===== config.mk =====
export PLATFORM = ihp-sg13g2
export DESIGN_NAME = ahb_lite_master_flat
export DESIGN_NICKNAME = d
export VERILOG_FILES = /design/src/rtl/ahb_lite_master_if.sv /design/src/rtl/ahb_lite_master.sv /design/src/flat_wrapper.sv
export SDC_FILE = /design/constraint.sdc
export NUM_CORES = 1
export LEC_CHECK = 0
export BUFFER_PORTS_ARGS = -buffer_cell sg13g2_buf_4
export CAP_MARGIN = 20
export CORE_MARGIN = 18
export CORE_UTILIZATION = 50
export DETAILED_ROUTE_END_ITERATION = 10
export PLACE_DENSITY = 0.76
export SLEW_MARGIN = 30
export SYNTH_ARGS = -nofsm -noshare
export SYNTH_HDL_FRONTEND = slang
export SYNTH_SLANG_ARGS = --single-unit

===== constraint.sdc =====
create_clock -name clk -period 4.59 [get_ports clk]
set_clock_uncertainty 0.15 [all_clocks]
set_input_delay 0.2295 -clock clk [delete_from_list [all_inputs] [get_ports clk]]
set_output_delay 0.2295 -clock clk [all_outputs]
set_load 0.02 [all_outputs]

===== src/rtl/ahb_lite_master_if.sv =====
`default_nettype none
// ============================================================================
//  Module   : ahb_lite_master_if
//  Brief    : Command/response port and AHB-Lite bus bundle for the
//             ahb_lite_master initiator.
//  Revision : 1.0 - initial release
// ============================================================================
interface ahb_lite_master_if #(
  parameter int ADDR_W = 4
);
  // Command port
  logic              cmd_valid;
  logic              cmd_ready;
  logic              cmd_write;
  logic [ADDR_W-1:0] cmd_addr;
  logic              cmd_size;
  logic [15:0]       cmd_wdata;

  // Response port
  logic              rsp_valid;
  logic [15:0]       rsp_rdata;
  logic              rsp_err;

  // AHB-Lite bus
  logic              hsel;
  logic [ADDR_W-1:0] haddr;
  logic              hsize;
  logic [1:0]        htrans;
  logic              hwrite;
  logic [15:0]       hwdata;
  logic [15:0]       hrdata;
  logic              hready;
  logic              hresp;

  modport master (
    input  cmd_valid, cmd_write, cmd_addr, cmd_size, cmd_wdata,
    output cmd_ready,
    output rsp_valid, rsp_rdata, rsp_err,
    output hsel, haddr, hsize, htrans, hwrite, hwdata,
    input  hrdata, hready, hresp
  );

  modport slave (
    output cmd_valid, cmd_write, cmd_addr, cmd_size, cmd_wdata,
    input  cmd_ready,
    input  rsp_valid, rsp_rdata, rsp_err,
    input  hsel, haddr, hsize, htrans, hwrite, hwdata,
    output hrdata, hready, hresp
  );
endinterface
`default_nettype wire


===== src/rtl/ahb_lite_master.sv =====
`default_nettype none
// ============================================================================
//  Module   : ahb_lite_master
//  Brief    : AHB-Lite initiator. Buffers single read/write commands in a
//             small FIFO and issues them as pipelined NONSEQ transfers
//             (address phase A overlapping data phase D), returning one
//             in-order response per transfer. Handles wait states and the
//             two-cycle ERROR response.
//  Revision : 1.0 - initial release
// ============================================================================
module ahb_lite_master #(
  parameter int ADDR_W    = 4,
  parameter int CMD_DEPTH = 2
) (
  input  logic              clk,
  input  logic              rst,
  ahb_lite_master_if.master bus
);

  localparam int PTR_W = (CMD_DEPTH > 1) ? $clog2(CMD_DEPTH) : 1;
  localparam int CNT_W = PTR_W + 1;

  localparam logic [1:0] HTRANS_IDLE   = 2'b00;
  localparam logic [1:0] HTRANS_NONSEQ = 2'b10;

  // One queued command
  typedef struct packed {
    logic              write;
    logic [ADDR_W-1:0] addr;
    logic              size;
    logic [15:0]       wdata;
  } cmd_t;

  // Address-phase stage status. SUSPEND holds a valid command whose
  // address phase was withdrawn during the first ERROR cycle.
  typedef enum logic [1:0] {
    A_EMPTY   = 2'd0,
    A_ISSUE   = 2'd1,
    A_SUSPEND = 2'd2
  } a_state_t;

  // ---------------------------------------------------------------- FIFO
  cmd_t              fifo_mem_q [CMD_DEPTH];
  cmd_t              fifo_mem_d [CMD_DEPTH];
  logic [PTR_W-1:0]  wr_ptr_q, wr_ptr_d;
  logic [PTR_W-1:0]  rd_ptr_q, rd_ptr_d;
  logic [CNT_W-1:0]  count_q, count_d;
  cmd_t              fifo_head;
  logic              fifo_empty;
  logic              fifo_full;
  logic              push;
  logic              pop;

  // ------------------------------------------------------ A stage / bus
  a_state_t          a_state_q, a_state_d;
  logic [15:0]       a_wdata_q, a_wdata_d;
  logic [ADDR_W-1:0] haddr_q, haddr_d;
  logic              hsize_q, hsize_d;
  logic              hwrite_q, hwrite_d;
  logic [1:0]        htrans_q, htrans_d;
  logic              hsel_q, hsel_d;

  // ------------------------------------------------------------ D stage
  logic              d_valid_q, d_valid_d;
  logic              d_write_q, d_write_d;
  logic              d_size_q, d_size_d;
  logic              d_lane_q, d_lane_d;
  logic [15:0]       hwdata_q, hwdata_d;

  // ----------------------------------------------------------- response
  logic              rsp_valid_q, rsp_valid_d;
  logic              rsp_err_q, rsp_err_d;
  logic [15:0]       rsp_rdata_q, rsp_rdata_d;

  assign fifo_head  = fifo_mem_q[rd_ptr_q];
  assign fifo_empty = (count_q == '0);
  assign fifo_full  = (count_q == CNT_W'(CMD_DEPTH));

  // Pipeline, FIFO and response next-state logic
  always_comb begin
    // Hold everything unless an event below says otherwise
    fifo_mem_d  = fifo_mem_q;
    wr_ptr_d    = wr_ptr_q;
    rd_ptr_d    = rd_ptr_q;
    count_d     = count_q;
    a_state_d   = a_state_q;
    a_wdata_d   = a_wdata_q;
    haddr_d     = haddr_q;
    hsize_d     = hsize_q;
    hwrite_d    = hwrite_q;
    htrans_d    = htrans_q;
    hsel_d      = hsel_q;
    d_valid_d   = d_valid_q;
    d_write_d   = d_write_q;
    d_size_d    = d_size_q;
    d_lane_d    = d_lane_q;
    hwdata_d    = hwdata_q;
    rsp_valid_d = 1'b0;
    rsp_err_d   = 1'b0;
    rsp_rdata_d = 16'h0000;
    pop         = 1'b0;

    // Push depends only on fullness, never on a same-cycle pop
    push = bus.cmd_valid && !fifo_full;

    // Data-phase completion produces the response one cycle later
    if (bus.hready && d_valid_q) begin
      rsp_valid_d = 1'b1;
      rsp_err_d   = bus.hresp;
      if (d_write_q) begin
        rsp_rdata_d = 16'h0000;
      end else if (d_size_q) begin
        rsp_rdata_d = bus.hrdata;
      end else begin
        rsp_rdata_d = {8'h00, d_lane_q ? bus.hrdata[15:8] : bus.hrdata[7:0]};
      end
    end

    if (bus.hready) begin
      if (a_state_q == A_SUSPEND) begin
        // Second ERROR cycle: the withdrawn address was never sampled,
        // so D empties and A re-enters the address phase unchanged.
        d_valid_d = 1'b0;
        a_state_d = A_ISSUE;
        htrans_d  = HTRANS_NONSEQ;
        hsel_d    = 1'b1;
      end else begin
        // Normal advance: D <= A, A <= FIFO head
        d_valid_d = (a_state_q == A_ISSUE);
        d_write_d = hwrite_q;
        d_size_d  = hsize_q;
        d_lane_d  = haddr_q[0];
        if (a_state_q == A_ISSUE) begin
          hwdata_d = hsize_q ? a_wdata_q : {a_wdata_q[7:0], a_wdata_q[7:0]};
        end
        if (!fifo_empty) begin
          pop       = 1'b1;
          a_state_d = A_ISSUE;
          haddr_d   = fifo_head.addr;
          hsize_d   = fifo_head.size;
          hwrite_d  = fifo_head.write;
          a_wdata_d = fifo_head.wdata;
          htrans_d  = HTRANS_NONSEQ;
          hsel_d    = 1'b1;
        end else begin
          a_state_d = A_EMPTY;
          htrans_d  = HTRANS_IDLE;
          hsel_d    = 1'b0;
        end
      end
    end else if (bus.hresp && (a_state_q == A_ISSUE)) begin
      // First ERROR cycle: withdraw the pending address phase but keep
      // its fields so it can be reissued after the error completes.
      a_state_d = A_SUSPEND;
      htrans_d  = HTRANS_IDLE;
      hsel_d    = 1'b0;
    end

    if (push) begin
      fifo_mem_d[wr_ptr_q] = '{write: bus.cmd_write, addr: bus.cmd_addr,
                               size: bus.cmd_size, wdata: bus.cmd_wdata};
      wr_ptr_d = wr_ptr_q + PTR_W'(1);
    end
    if (pop) begin
      rd_ptr_d = rd_ptr_q + PTR_W'(1);
    end
    count_d = count_q + CNT_W'(push) - CNT_W'(pop);
  end

  // State registers; reset drops every queued and in-flight command
  always_ff @(posedge clk or posedge rst) begin
    if (rst) begin
      for (int i = 0; i < CMD_DEPTH; i++) begin
        fifo_mem_q[i] <= '0;
      end
      wr_ptr_q    <= '0;
      rd_ptr_q    <= '0;
      count_q     <= '0;
      a_state_q   <= A_EMPTY;
      a_wdata_q   <= '0;
      haddr_q     <= '0;
      hsize_q     <= 1'b0;
      hwrite_q    <= 1'b0;
      htrans_q    <= HTRANS_IDLE;
      hsel_q      <= 1'b0;
      d_valid_q   <= 1'b0;
      d_write_q   <= 1'b0;
      d_size_q    <= 1'b0;
      d_lane_q    <= 1'b0;
      hwdata_q    <= '0;
      rsp_valid_q <= 1'b0;
      rsp_err_q   <= 1'b0;
      rsp_rdata_q <= '0;
    end else begin
      fifo_mem_q  <= fifo_mem_d;
      wr_ptr_q    <= wr_ptr_d;
      rd_ptr_q    <= rd_ptr_d;
      count_q     <= count_d;
      a_state_q   <= a_state_d;
      a_wdata_q   <= a_wdata_d;
      haddr_q     <= haddr_d;
      hsize_q     <= hsize_d;
      hwrite_q    <= hwrite_d;
      htrans_q    <= htrans_d;
      hsel_q      <= hsel_d;
      d_valid_q   <= d_valid_d;
      d_write_q   <= d_write_d;
      d_size_q    <= d_size_d;
      d_lane_q    <= d_lane_d;
      hwdata_q    <= hwdata_d;
      rsp_valid_q <= rsp_valid_d;
      rsp_err_q   <= rsp_err_d;
      rsp_rdata_q <= rsp_rdata_d;
    end
  end

  assign bus.cmd_ready = !fifo_full;
  assign bus.rsp_valid = rsp_valid_q;
  assign bus.rsp_err   = rsp_err_q;
  assign bus.rsp_rdata = rsp_rdata_q;
  assign bus.hsel      = hsel_q;
  assign bus.haddr     = haddr_q;
  assign bus.hsize     = hsize_q;
  assign bus.htrans    = htrans_q;
  assign bus.hwrite    = hwrite_q;
  assign bus.hwdata    = hwdata_q;

endmodule
`default_nettype wire


===== src/flat_wrapper.sv =====
// flat-port wrapper written by rule: the top's interface ports become plain ports
module ahb_lite_master_flat 
#(
  parameter int ADDR_W    = 4,
  parameter int CMD_DEPTH = 2
)
  (clk, rst, bus_cmd_valid, bus_cmd_write, bus_cmd_addr, bus_cmd_size, bus_cmd_wdata, bus_cmd_ready, bus_rsp_valid, bus_rsp_rdata, bus_rsp_err, bus_hsel, bus_haddr, bus_hsize, bus_htrans, bus_hwrite, bus_hwdata, bus_hrdata, bus_hready, bus_hresp);
  ahb_lite_master_if #(.ADDR_W(ADDR_W)) bus_i ();
  input  logic clk;
  input  logic rst;
  input wire logic [$bits(bus_i.cmd_valid)-1:0] bus_cmd_valid;
  input wire logic [$bits(bus_i.cmd_write)-1:0] bus_cmd_write;
  input wire logic [$bits(bus_i.cmd_addr)-1:0] bus_cmd_addr;
  input wire logic [$bits(bus_i.cmd_size)-1:0] bus_cmd_size;
  input wire logic [$bits(bus_i.cmd_wdata)-1:0] bus_cmd_wdata;
  output wire logic [$bits(bus_i.cmd_ready)-1:0] bus_cmd_ready;
  output wire logic [$bits(bus_i.rsp_valid)-1:0] bus_rsp_valid;
  output wire logic [$bits(bus_i.rsp_rdata)-1:0] bus_rsp_rdata;
  output wire logic [$bits(bus_i.rsp_err)-1:0] bus_rsp_err;
  output wire logic [$bits(bus_i.hsel)-1:0] bus_hsel;
  output wire logic [$bits(bus_i.haddr)-1:0] bus_haddr;
  output wire logic [$bits(bus_i.hsize)-1:0] bus_hsize;
  output wire logic [$bits(bus_i.htrans)-1:0] bus_htrans;
  output wire logic [$bits(bus_i.hwrite)-1:0] bus_hwrite;
  output wire logic [$bits(bus_i.hwdata)-1:0] bus_hwdata;
  input wire logic [$bits(bus_i.hrdata)-1:0] bus_hrdata;
  input wire logic [$bits(bus_i.hready)-1:0] bus_hready;
  input wire logic [$bits(bus_i.hresp)-1:0] bus_hresp;
  assign bus_i.cmd_valid = bus_cmd_valid;
  assign bus_i.cmd_write = bus_cmd_write;
  assign bus_i.cmd_addr = bus_cmd_addr;
  assign bus_i.cmd_size = bus_cmd_size;
  assign bus_i.cmd_wdata = bus_cmd_wdata;
  assign bus_cmd_ready = bus_i.cmd_ready;
  assign bus_rsp_valid = bus_i.rsp_valid;
  assign bus_rsp_rdata = bus_i.rsp_rdata;
  assign bus_rsp_err = bus_i.rsp_err;
  assign bus_hsel = bus_i.hsel;
  assign bus_haddr = bus_i.haddr;
  assign bus_hsize = bus_i.hsize;
  assign bus_htrans = bus_i.htrans;
  assign bus_hwrite = bus_i.hwrite;
  assign bus_hwdata = bus_i.hwdata;
  assign bus_i.hrdata = bus_hrdata;
  assign bus_i.hready = bus_hready;
  assign bus_i.hresp = bus_hresp;
  ahb_lite_master #(.ADDR_W(ADDR_W), .CMD_DEPTH(CMD_DEPTH)) u_core (.clk(clk), .rst(rst), .bus(bus_i));
endmodule

==> metrics.yaml, run 1 <==
status: "finished with violations"
violations: "fanout limit"
reg2reg_depth: 5
area.growth.synth_to_final_pct: 25.5
period_minus_slack_ps: 1750
p_int_mw: 2.67
syn_avg_cell_area_um2: 25.3
drv_fanout: 1
p_switching_mw: 0.713
yosys-top-cells-area: "dfrbpq_1 (63%), mux2_1 (21%), nand2_1 (2.2%)"
p_seq_share_pct: 59.6
ant_nets: 0
grt_pass1_wl_um: 22100
timing.slew.headroom_pct: 80.5
vias: 2908
crit_required_ps: 4660
switching_share_pct: 21.0
p_per_area_nw_per_um2: 317
final_hold_viol_count: 0
grt_antenna_before_repair: 0
rsz0062_at_grt: "false"
r2r-end: "u_core.fifo_mem_q[23]$_DFFE_PP0P_"
dieArea_um2: 27700
max_clock_freq_mhz: 571
overflow: 0
synth_top_area_share_pct: 63.3
ff_latch_area_um2: 5390
endpoint: "u_core.fifo_mem_q[23]$_DFFE_PP0P_"
p_total_mw: 3.39
clkSlewWorstSetupHoldPaths_ps: 40
p_comb_share_pct: 26.3
ir_drop_v: 0.00281
std_cell_rows: 34
port_buffers: 85
die_w_um: 167
antenna_cells: 0
finalCritPeriodShare_pct: 38.2
pre_cts_ws_ps: 2820
fin_tns_setup_ps: 0
hold_class: "in -> async"
critical_path_class: "reg -> reg"
clock-sinks: 110
drv_slew: 0
multi_input_area_um2: 2700
cts_hold_buf: 41
ys_types: 27
yosysTopAreaCell: "dfrbpq_1"
htreeDepth: 4
synthCells: 336
worstPathMaxFanout: 8
end_kind: "flop"
r2r_setup_slack_ps: 2840
worstPathArrival_ps: 1820
worst_pin_slew_ps: 490
p_leak_nw: 482
num_io_pins: 87
syn-cell-area_um2: 8510
cts_resized: 0
p_clk_share_pct: 14.1
hpwlAfterDp_um: 10500
core_um2: 16700
worst_setup_path_start_kind: "flop"
n_fill_cell: 723
r2r-start: "u_core.count_q[0]$_DFF_PP0_"
setup_violations: 0
cap_violations: 0
synth_seq_cells: 110
worstSkewPairLatency_ps: 340
cts_setup_buffers: 0
numCtsBuffers: 17
final_common_cell: "dfrbpq_1"
yosysWarnings: 1
drive_above_1_share_pct: 21.8
die_h_um: 167
setup_ws_ps: 2840
grtUsageTotal_pct: 7.03
fin_nets: 538
grt_max_degree: 17
tritoncts: "built"
start_util_pct: 50.9
drtIter0Drc: 128
critPathLaunch: "u_core.count_q[0]$_DFF_PP0_"
firstDrtPassIters: 4
cts_root_buf: "buf_4"
seq_area_frac_synth_pct: 63.3
wl_per_cell_um: 28.1
final_cell_mix: "dfrbpq_1 (110), mux2_1 (97), buf_4 (86)"
vias_per_cell: 5.87
clockBufferDepth: 2
gp_congestion: 0.543
drc_errors: 0
routed_wl_um: 13900
grt_pass1_vias: 3219
syn-num-nets: 379
tap_cells: 0
==> cell type report <==
type / count / area share (%)
clock inverters: 2 / 0.102
clock buffers: 17 / 3.67
tie cells: 1 / 0.0679
inverters: 6 / 0.306
repair buffers: 161 / 20.2
multi-input cells: 198 / 25.2
flip-flops and latches: 110 / 50.4
==> stage by stage <==
step           util (%)  cell area [µm²]  hold slack, ps  instances
5_1_grt            63.9            10700            27.3        495
4_1_cts            63.9            10700            33.5        495
2_1_floorplan         -             8510             118        336
3_3_place_gp       57.5             9610             126        435
6_report           63.9            10700            30.7        495
3_5_place_dp       57.5             9610             130        435
==> power by group through the flow <==
stage               clock network (mW)  registers [mW]  logic (mW)
floorplan                            0            2.04       0.639
global placement                     0            2.03       0.859
detailed placement                   0            2.04       0.877
CTS                              0.488            2.03       0.902
global route                     0.524            2.06       0.964
finish                           0.479            2.02       0.889
==> flip-flops by register name, summed over array words and instances, names as in the netlist, 2 cells and up <==
name	count
u_core.a_wdata_q	16
u_core.a_state_q	2
u_core.bus.rsp_rdata	16
u_core.bus.haddr	4
u_core.fifo_mem_q	44
u_core.bus.hwdata	16
u_core.count_q	2
==> worst min-delay path by stage <==
| stage | cells past startpoint | to | from | slack [ps] |
|---|---|---|---|---|
| 2_1_floorplan | 1 | u_core.wr_ptr_q$_DFFE_PP0P_ | u_core.wr_ptr_q$_DFFE_PP0P_ | 120 |
| 3_3_place_gp | 2 | u_core.bus.hwdata[14]$_DFFE_PP0P_ | u_core.bus.hwdata[14]$_DFFE_PP0P_ | 130 |
| 3_5_place_dp | 2 | u_core.bus.hwdata[9]$_DFFE_PP0P_ | u_core.bus.hwdata[9]$_DFFE_PP0P_ | 130 |
| 4_1_cts | 2 | u_core.fifo_mem_q[7]$_DFFE_PP0P_ | rst | 30 |
| 5_1_grt | 2 | u_core.fifo_mem_q[7]$_DFFE_PP0P_ | rst | 30 |
| 6_report | 2 | u_core.fifo_mem_q[7]$_DFFE_PP0P_ | rst | 30 |
==> routing by layer <==
| layer | wire length, µm | global-route usage (%) | vias to the layer above | part of all wire [%] |
|---|---|---|---|---|
| Metal2 | 7310 | 17.5 | 1323 | 53 |
| Metal1 | - | - | 1567 | - |
| Metal5 | 0 | 0 | - | 0 |
| Metal3 | 6490 | 11.2 | 18 | 47 |
| Metal4 | 112 | 0.147 | 0 | 0.81 |
==> kinds of logic after synthesis <==
kind of cell              synth area share, %
AOI/OAI and AO/OA                        3.58
DFF                                      63.3
xor gates and xnor gates                0.341
muxes                                    21.1
other                                  0.0852
buffers and inverters                    4.94
and+or+nand+nor                          6.63
==> synthesized netlist by cell type (all sizes together) <==
library cell / number
a21o: 1
a22oi: 1
dfrbpq: 110
tielo: 1
or4: 1
inv: 6
nor2b: 10
or2: 1
mux2: 99
buf: 21
nand2b: 4
xnor2: 2
nand2: 26
and2: 9
nand3b: 4
nor3: 4
a21oi: 18
nor2: 3
o21ai: 13
nand3: 2
==> worst max-delay path, stage by stage, from the launching register on <==
cell and delay, ps:
dfrbpq_1 230, nand2b_2 150, nand3b_1 420, buf_1 270
buf_1 230, mux2_1 180
Power figures use the tool's default switching activity.
==> inputs of run 2 (changes only) <==
==> constraint.sdc (replaced) <==
create_clock -name clk -period 1.7 [get_ports clk]
set_clock_uncertainty 0.15 [all_clocks]
set_input_delay 0.085 -clock clk [delete_from_list [all_inputs] [get_ports clk]]
set_output_delay 0.085 -clock clk [all_outputs]
set_load 0.02 [all_outputs]
==> run 2 against run 1 <==
The run still ends with fanout limit unresolved; hold slack better by 110 ps; die area unchanged; sequential power grew to 2.7 times the previous value; register-to-register slack lost 2500 ps; routed wire length grew 0.25%; total power rose to 2.7 times the previous value.
==> metrics.yaml, run 2 (synthesis gave the netlist of run 1 again) <==
ant_nets: 0  # unchanged
cts_hold_buf: 50  # +22%
p_switching_mw: 1.91  # +170%
r2r-start: "u_core.count_q[0]$_DFF_PP0_"
drc_errors: 0  # unchanged
firstDrtPassIters: 4  # unchanged
setup_violations: 0  # unchanged
drv_fanout: 1  # unchanged
end_kind: "flop"
post-route-cell-area_um2: 10900  # +1.9%
worstSkewPairLatency_ps: 340  # about the same
clkSlewWorstSetupHoldPaths_ps: 40  # about the same
final_common_cell: "dfrbpq_1"
overflow: 0  # unchanged
core_um2: 16700  # unchanged
cap_violations: 0  # unchanged
gp_congestion: 0.541  # -0.46%
grtUsageTotal_pct: 7.02  # -0.0071 points
grt_pass1_vias: 3199  # -0.62%
status: "finished with violations"
drive_above_1_share_pct: 22.1  # +0.30 points
fin_tns_setup_ps: 0  # unchanged
drv_slew: 0  # unchanged
violations: "fanout limit"
r2r_setup_slack_ps: 330  # -2510 ps
worst_setup_path_start_kind: "flop"
grt_antenna_before_repair: 0  # unchanged
holdPathEnd: "u_core.bus.hwdata[10]$_DFFE_PP0P_"
tap_cells: 0  # unchanged
fin_nets: 554  # +3.0%
std_cell_rows: 34  # unchanged
num_io_pins: 87  # unchanged
final_hold_viol_count: 0  # unchanged
area.growth.synth_to_final_pct: 27.9
p_int_mw: 7.25  # +170%
cts_root_buf: "buf_4"
hold_class: "reg -> reg"
port_buffers: 85  # unchanged
routed_wl_um: 13900  # +0.25%
reg2reg_depth: 4  # -1
numCtsBuffers: 17  # unchanged
vias: 2955  # +1.6%
metal3_length_um: 6350  # -2.1%
clockBufferDepth: 2  # unchanged
crit_required_ps: 1770  # -2890 ps
hold_depth: 2
finalCritPeriodShare_pct: 80.8  # +43 points
metal4_wirelength_um: 121  # +8.0%
p_per_area_nw_per_um2: 841  # +170%
antenna_cells: 0  # unchanged
switching_share_pct: 20.9  # -0.18 points
cts_setup_buffers: 0  # unchanged
max_clock_freq_mhz: 728  # +28%
wl_per_cell_um: 27.3  # -2.9%
p_clk_share_pct: 14.0  # about the same
clock-sinks: 110  # unchanged
vias_per_cell: 5.78  # -1.6%
start_util_pct: 50.9  # unchanged
placed_area_um2: 9670  # +0.62%
rsz0062_at_grt: "false"
critPathLaunch: "u_core.count_q[0]$_DFF_PP0_"
tritoncts: "built"
htreeDepth: 4  # unchanged
ir_drop_v: 0.00785  # +180%
r2r-end: "u_core.fifo_mem_q[32]$_DFFE_PP0P_"
timing.slew.headroom_pct: 85.8  # +5.3 points
p_leak_nw: 470  # -2.5%
die_w_um: 167  # unchanged
regMostFlops: "u_core.fifo_mem_q"
cts_resized: 0  # unchanged
hpwlAfterDp_um: 10500  # +0.49%
dieArea_um2: 27700  # unchanged
drtIter0Drc: 85  # -34%
p_seq_share_pct: 59.5  # about the same
final_cells: 511  # +3.2%
worst_pin_slew_ps: 357  # -133 ps
largest_reg_flops: 44  # unchanged
maxUsedRoutingLayer: "Metal4"
worstPathArrival_ps: 1440  # -380 ps
worstPathMaxFanout: 8  # unchanged
grt_pass1_wl_um: 22100  # +0.29%
die_h_um: 167  # unchanged
drt-metal2-wl_um: 7470  # +2.2%
period_minus_slack_ps: 1370  # -378 ps
final_cell_mix: "dfrbpq_1 (110), mux2_1 (97), buf_4 (86)"
critical_path_class: "reg -> reg"
dp_cells: 442  # +1.6%
grt_max_degree: 17  # unchanged
p_comb_share_pct: 26.6  # +0.3 points
hold_start: "u_core.bus.hwdata[10]$_DFFE_PP0P_"
==> run 2: cell count changes in the layout (fill, tap and decap cells not counted) <==
cell,previous run,this run
dlygate4sd3_1,41,50
buf_2,0,4
buf_1,35,38
inv_1,8,7
inv_2,0,1
==> run 2: metal layers <==
layer	track usage, %	vias to the layer above
Metal5	0	-
Metal3	11.2	27
Metal4	0	0
Metal2	17.6	1337
Metal1	-	1591
==> run 2: layout make-up <==
cell class	instances	area (µm²)
Clock inverter	2	10.9
Multi-Input combinational cell	198	2700
Clock buffer	17	392
Tie cell	1	7.26
Sequential cell	110	5390
Fill cell	718	5820
Inverter	6	34.5
Timing Repair Buffer	177	2360
==> run 2: how the worst max path moves through the flow <==
stage	end	slack [ps]	cells after the start
floorplan	u_core.a_state_q[0]$_DFFE_PP0P_	290	1
global placement	u_core.fifo_mem_q[3]$_DFFE_PP0P_	380	5
detailed placement	u_core.fifo_mem_q[1]$_DFFE_PP0P_	340	5
CTS	u_core.fifo_mem_q[9]$_DFFE_PP0P_	320	5
global route	u_core.bus.haddr[0]$_DFFE_PP0P_	250	4
finish	u_core.fifo_mem_q[32]$_DFFE_PP0P_	330	4
==> run 2: critical path, stage by stage (launching register included) <==
cell      delay (ps)
dfrbpq_1         230
nand2b_2         150
nand3b_1         280
buf_1            270
mux2_1           180
==> run 2: per-stage QoR <==
step | hold WS [ps] | power (mW) | utilization, % | worst slack (ps)
final | 136 | 9.17 | 65.2 | 327
after global routing | 125 | 9.61 | 65.2 | 249
after CTS | 135 | 9.25 | 65.2 | 319
after detailed placement | 90.4 | 7.89 | 57.9 | 343
after global placement | 89.5 | 7.82 | 57.9 | 380
after floorplan | 21.5 | 7.21 | - | 294
==> run 2: power by group through the flow <==
stage | combinational [mW] | clock [mW] | sequential (mW)
2_1_floorplan | 1.73 | 0 | 5.49
3_3_place_gp | 2.33 | 0 | 5.48
3_5_place_dp | 2.38 | 0 | 5.51
4_1_cts | 2.47 | 1.31 | 5.48
5_1_grt | 2.65 | 1.40 | 5.56
6_report | 2.43 | 1.28 | 5.45
==> inputs of run 3 (changes only) <==
--- a/config.mk
+++ b/config.mk
@@ -10,7 +10,7 @@
 export CORE_MARGIN = 18
 export CORE_UTILIZATION = 50
 export DETAILED_ROUTE_END_ITERATION = 10
-export PLACE_DENSITY = 0.76
+export PLACE_DENSITY = 0.79
 export SLEW_MARGIN = 30
 export SYNTH_ARGS = -nofsm -noshare
 export SYNTH_HDL_FRONTEND = slang
==> constraint.sdc (replaced) <==
create_clock -name clk -period 1.2 [get_ports clk]
set_clock_uncertainty 0.15 [all_clocks]
set_input_delay 0.06 -clock clk [delete_from_list [all_inputs] [get_ports clk]]
set_output_delay 0.06 -clock clk [all_outputs]
set_load 0.02 [all_outputs]
==> run 3 against run 2 <==
The run still ends with fanout limit unresolved; die area stayed put; sequential power is 42% higher; register-to-register slack worse by 270 ps; flip-flop and latch count stayed put; via count is 0.10% higher; routed wire length is 1.3% higher; core utilization is 0.20 points higher; final cell count is 0.98% lower; non-clock buffer count is 5 lower; sequential share of layout area is 0.11 points lower; setup slack worse by 280 ps; critical endpoint is now u_core.bus.rsp_err$_DFF_PP0_; highest routed layer is now Metal5.
==> metrics.yaml, run 3 (synthesis gave the netlist of run 1 again) <==
worst_pin_slew_ps: 337  # -20.6 ps
critPathTopFamily: "buffers and inverters"
final_cell_mix: "dfrbpq_1 (108), mux2_1 (97), buf_4 (95)"
grt_max_degree: 17  # unchanged
htreeDepth: 4  # unchanged
antenna_cells: 0  # unchanged
hpwlAfterDp_um: 10600  # +0.94%
placed_area_um2: 9780  # +1.1%
critical-path-max-stage-delay_ps: 380  # +100 ps
crit_buf_inv: 5  # +4
period_minus_slack_ps: 1160
overflow: 0  # unchanged
largest_reg_flops: 44  # unchanged
clkSlewWorstSetupHoldPaths_ps: 40  # about the same
vias_per_cell: 5.85  # +1.1%
num_io_pins: 87  # unchanged
final_cells: 506  # -0.98%
critical_path_class: "in -> reg"
clockBufferDepth: 2  # unchanged
critPathSlowestCell: "dlygate4sd3_1"
start_util_pct: 50.9  # unchanged
dieArea_um2: 27700  # unchanged
clock-sinks: 110  # unchanged
timing.slew.headroom_pct: 86.6  # +0.82 points
routed_wl_um: 14100  # +1.3%
vias: 2958  # +0.10%
maxUsedRoutingLayer: "Metal5"
drive_above_1_share_pct: 26.3  # +4.2 points
grt_pass1_vias: 3202  # +0.094%
firstDrtPassIters: 4  # unchanged
crit_required_ps: 1270  # -500 ps
fin_nets: 549  # -0.90%
utilization_pct: 65.4  # +0.20 points
max_clock_freq_mhz: 865
metal3_length_um: 6520  # +2.5%
core_um2: 16700  # unchanged
setup_violations: 0  # unchanged
grtUsageTotal_pct: 7.06  # +0.035 points
wl_per_cell_um: 27.9  # +2.3%
drt-metal2-wl_um: 7560  # +1.2%
drv_fanout: 1  # unchanged
grt_antenna_before_repair: 0  # unchanged
numCtsBuffers: 17  # unchanged
regMostFlops: "u_core.fifo_mem_q"
post-route-cell-area_um2: 10900  # +0.30%
ant_nets: 0  # unchanged
drtIter0Drc: 108  # +27%
p_per_area_nw_per_um2: 1200  # +43%
p_leak_nw: 466  # -0.77%
metal4_wirelength_um: 53  # -56%
tritoncts: "built"
finalCritPeriodShare_pct: 96.4
tap_cells: 0  # unchanged
worst_setup_path_start_kind: "input pin"
worstPathArrival_ps: 1230  # -210 ps
port_buffers: 85  # unchanged
ir_drop_v: 0.0269  # +240%
cap_violations: 0  # unchanged
area.growth.synth_to_final_pct: 28.3
end_kind: "flop"
worstSkewPairLatency_ps: 340  # about the same
path_cells: "dlygate4sd3_1, buf_4, buf_1, inv_2, nor3_1, dlygate4sd3_1"
final_hold_viol_count: 0  # unchanged
die_h_um: 167  # unchanged
gp_congestion: 0.539  # -0.20%
dp_cells: 442  # unchanged
std_cell_rows: 34  # unchanged
drc_errors: 0  # unchanged
worstPathMaxFanout: 6  # -2
die_w_um: 167  # unchanged
drv_slew: 0  # unchanged
violations: "fanout limit"
cts_root_buf: "buf_4"
status: "finished with violations"
grt_pass1_wl_um: 22100  # about the same
hold_class: "in -> reg"
cpMostUsedCell: "dlygate4sd3_1"
final_common_cell: "dfrbpq_1"
[run 3: cell types whose count changed in the layout (fill, tap and decap cells not counted), sizes merged]
cell         change
dlygate4sd3      -7
buf              +2
[run 3: what timing repair did]
item                       CTS  global route
pin swaps                    0             1
hold endpoints to repair   110             0
hold buffers                43             0
setup endpoints to repair   16            49
gates resized for setup      3             3
setup buffers                0             2
[run 3: cell type report]
cell class	instances	area [µm²]
Timing Repair Buffer	172	2390
Inverter	6	39.9
Clock buffer	17	392
Clock inverter	2	10.9
Multi-Input combinational cell	198	2700
Sequential cell	110	5390
Fill cell	731	5790
Tie cell	1	7.26
[run 3: worst register-to-register path, delay by kind of cell, from the launching register on]
| family | cells | stage delay, ps |
|---|---|---|
| buf+inv | 2 | 230 |
| flops | 1 | 230 |
| simple gates | 2 | 280 |
| mux | 1 | 130 |
[run 3: path summary, 6_finish.rpt]
kind / start / end / slack (ps) / cells past startpoint
min reg2reg: u_core.bus.hwdata[9]$_DFFE_PP0P_ / u_core.bus.hwdata[9]$_DFFE_PP0P_ / 140 / 2
max in group asynchronous: rst / u_core.fifo_mem_q[20]$_DFFE_PP0P_ / 300 / 5
max reg2reg: u_core.count_q[1]$_DFF_PP0_ / u_core.a_wdata_q[11]$_DFFE_PP0P_ / 60 / 5
min in group asynchronous: rst / u_core.fifo_mem_q[35]$_DFFE_PP0P_ / 300 / 4
max: bus_hready / u_core.bus.rsp_err$_DFF_PP0_ / 40 / 6
min: bus_hrdata[13] / u_core.bus.rsp_rdata[13]$_DFF_PP0_ / 110 / 3
[run 3: stage by stage]
step | total power, mW | setup WS, ps | setup TNS, ps | hold WS, ps
6_report | 13.1 | 43.8 | 0 | 113
3_3_place_gp | 11.2 | 42.0 | 0 | 63.2
3_5_place_dp | 11.3 | -19.2 | -154 | 65.9
4_1_cts | 13.2 | 4.57 | 0 | 88.1
2_1_floorplan | 10.2 | 132 | 0 | -3.46
5_1_grt | 13.7 | -6.85 | -6.85 | 90.6
[run 3: routing by layer]
layer   track usage [%]  vias to the layer above
Metal5                0                        -
Metal4                0                        2
Metal3             11.5                       18
Metal2             17.4                     1348
Metal1                -                     1590
[run 3: report_power, final]
group          switching, mW  internal [mW]  total, mW
Clock                  0.806           1.01       1.82
Combinational           1.33           2.24       3.57
Sequential             0.622           7.11       7.74
Total                   2.75           10.4       13.1
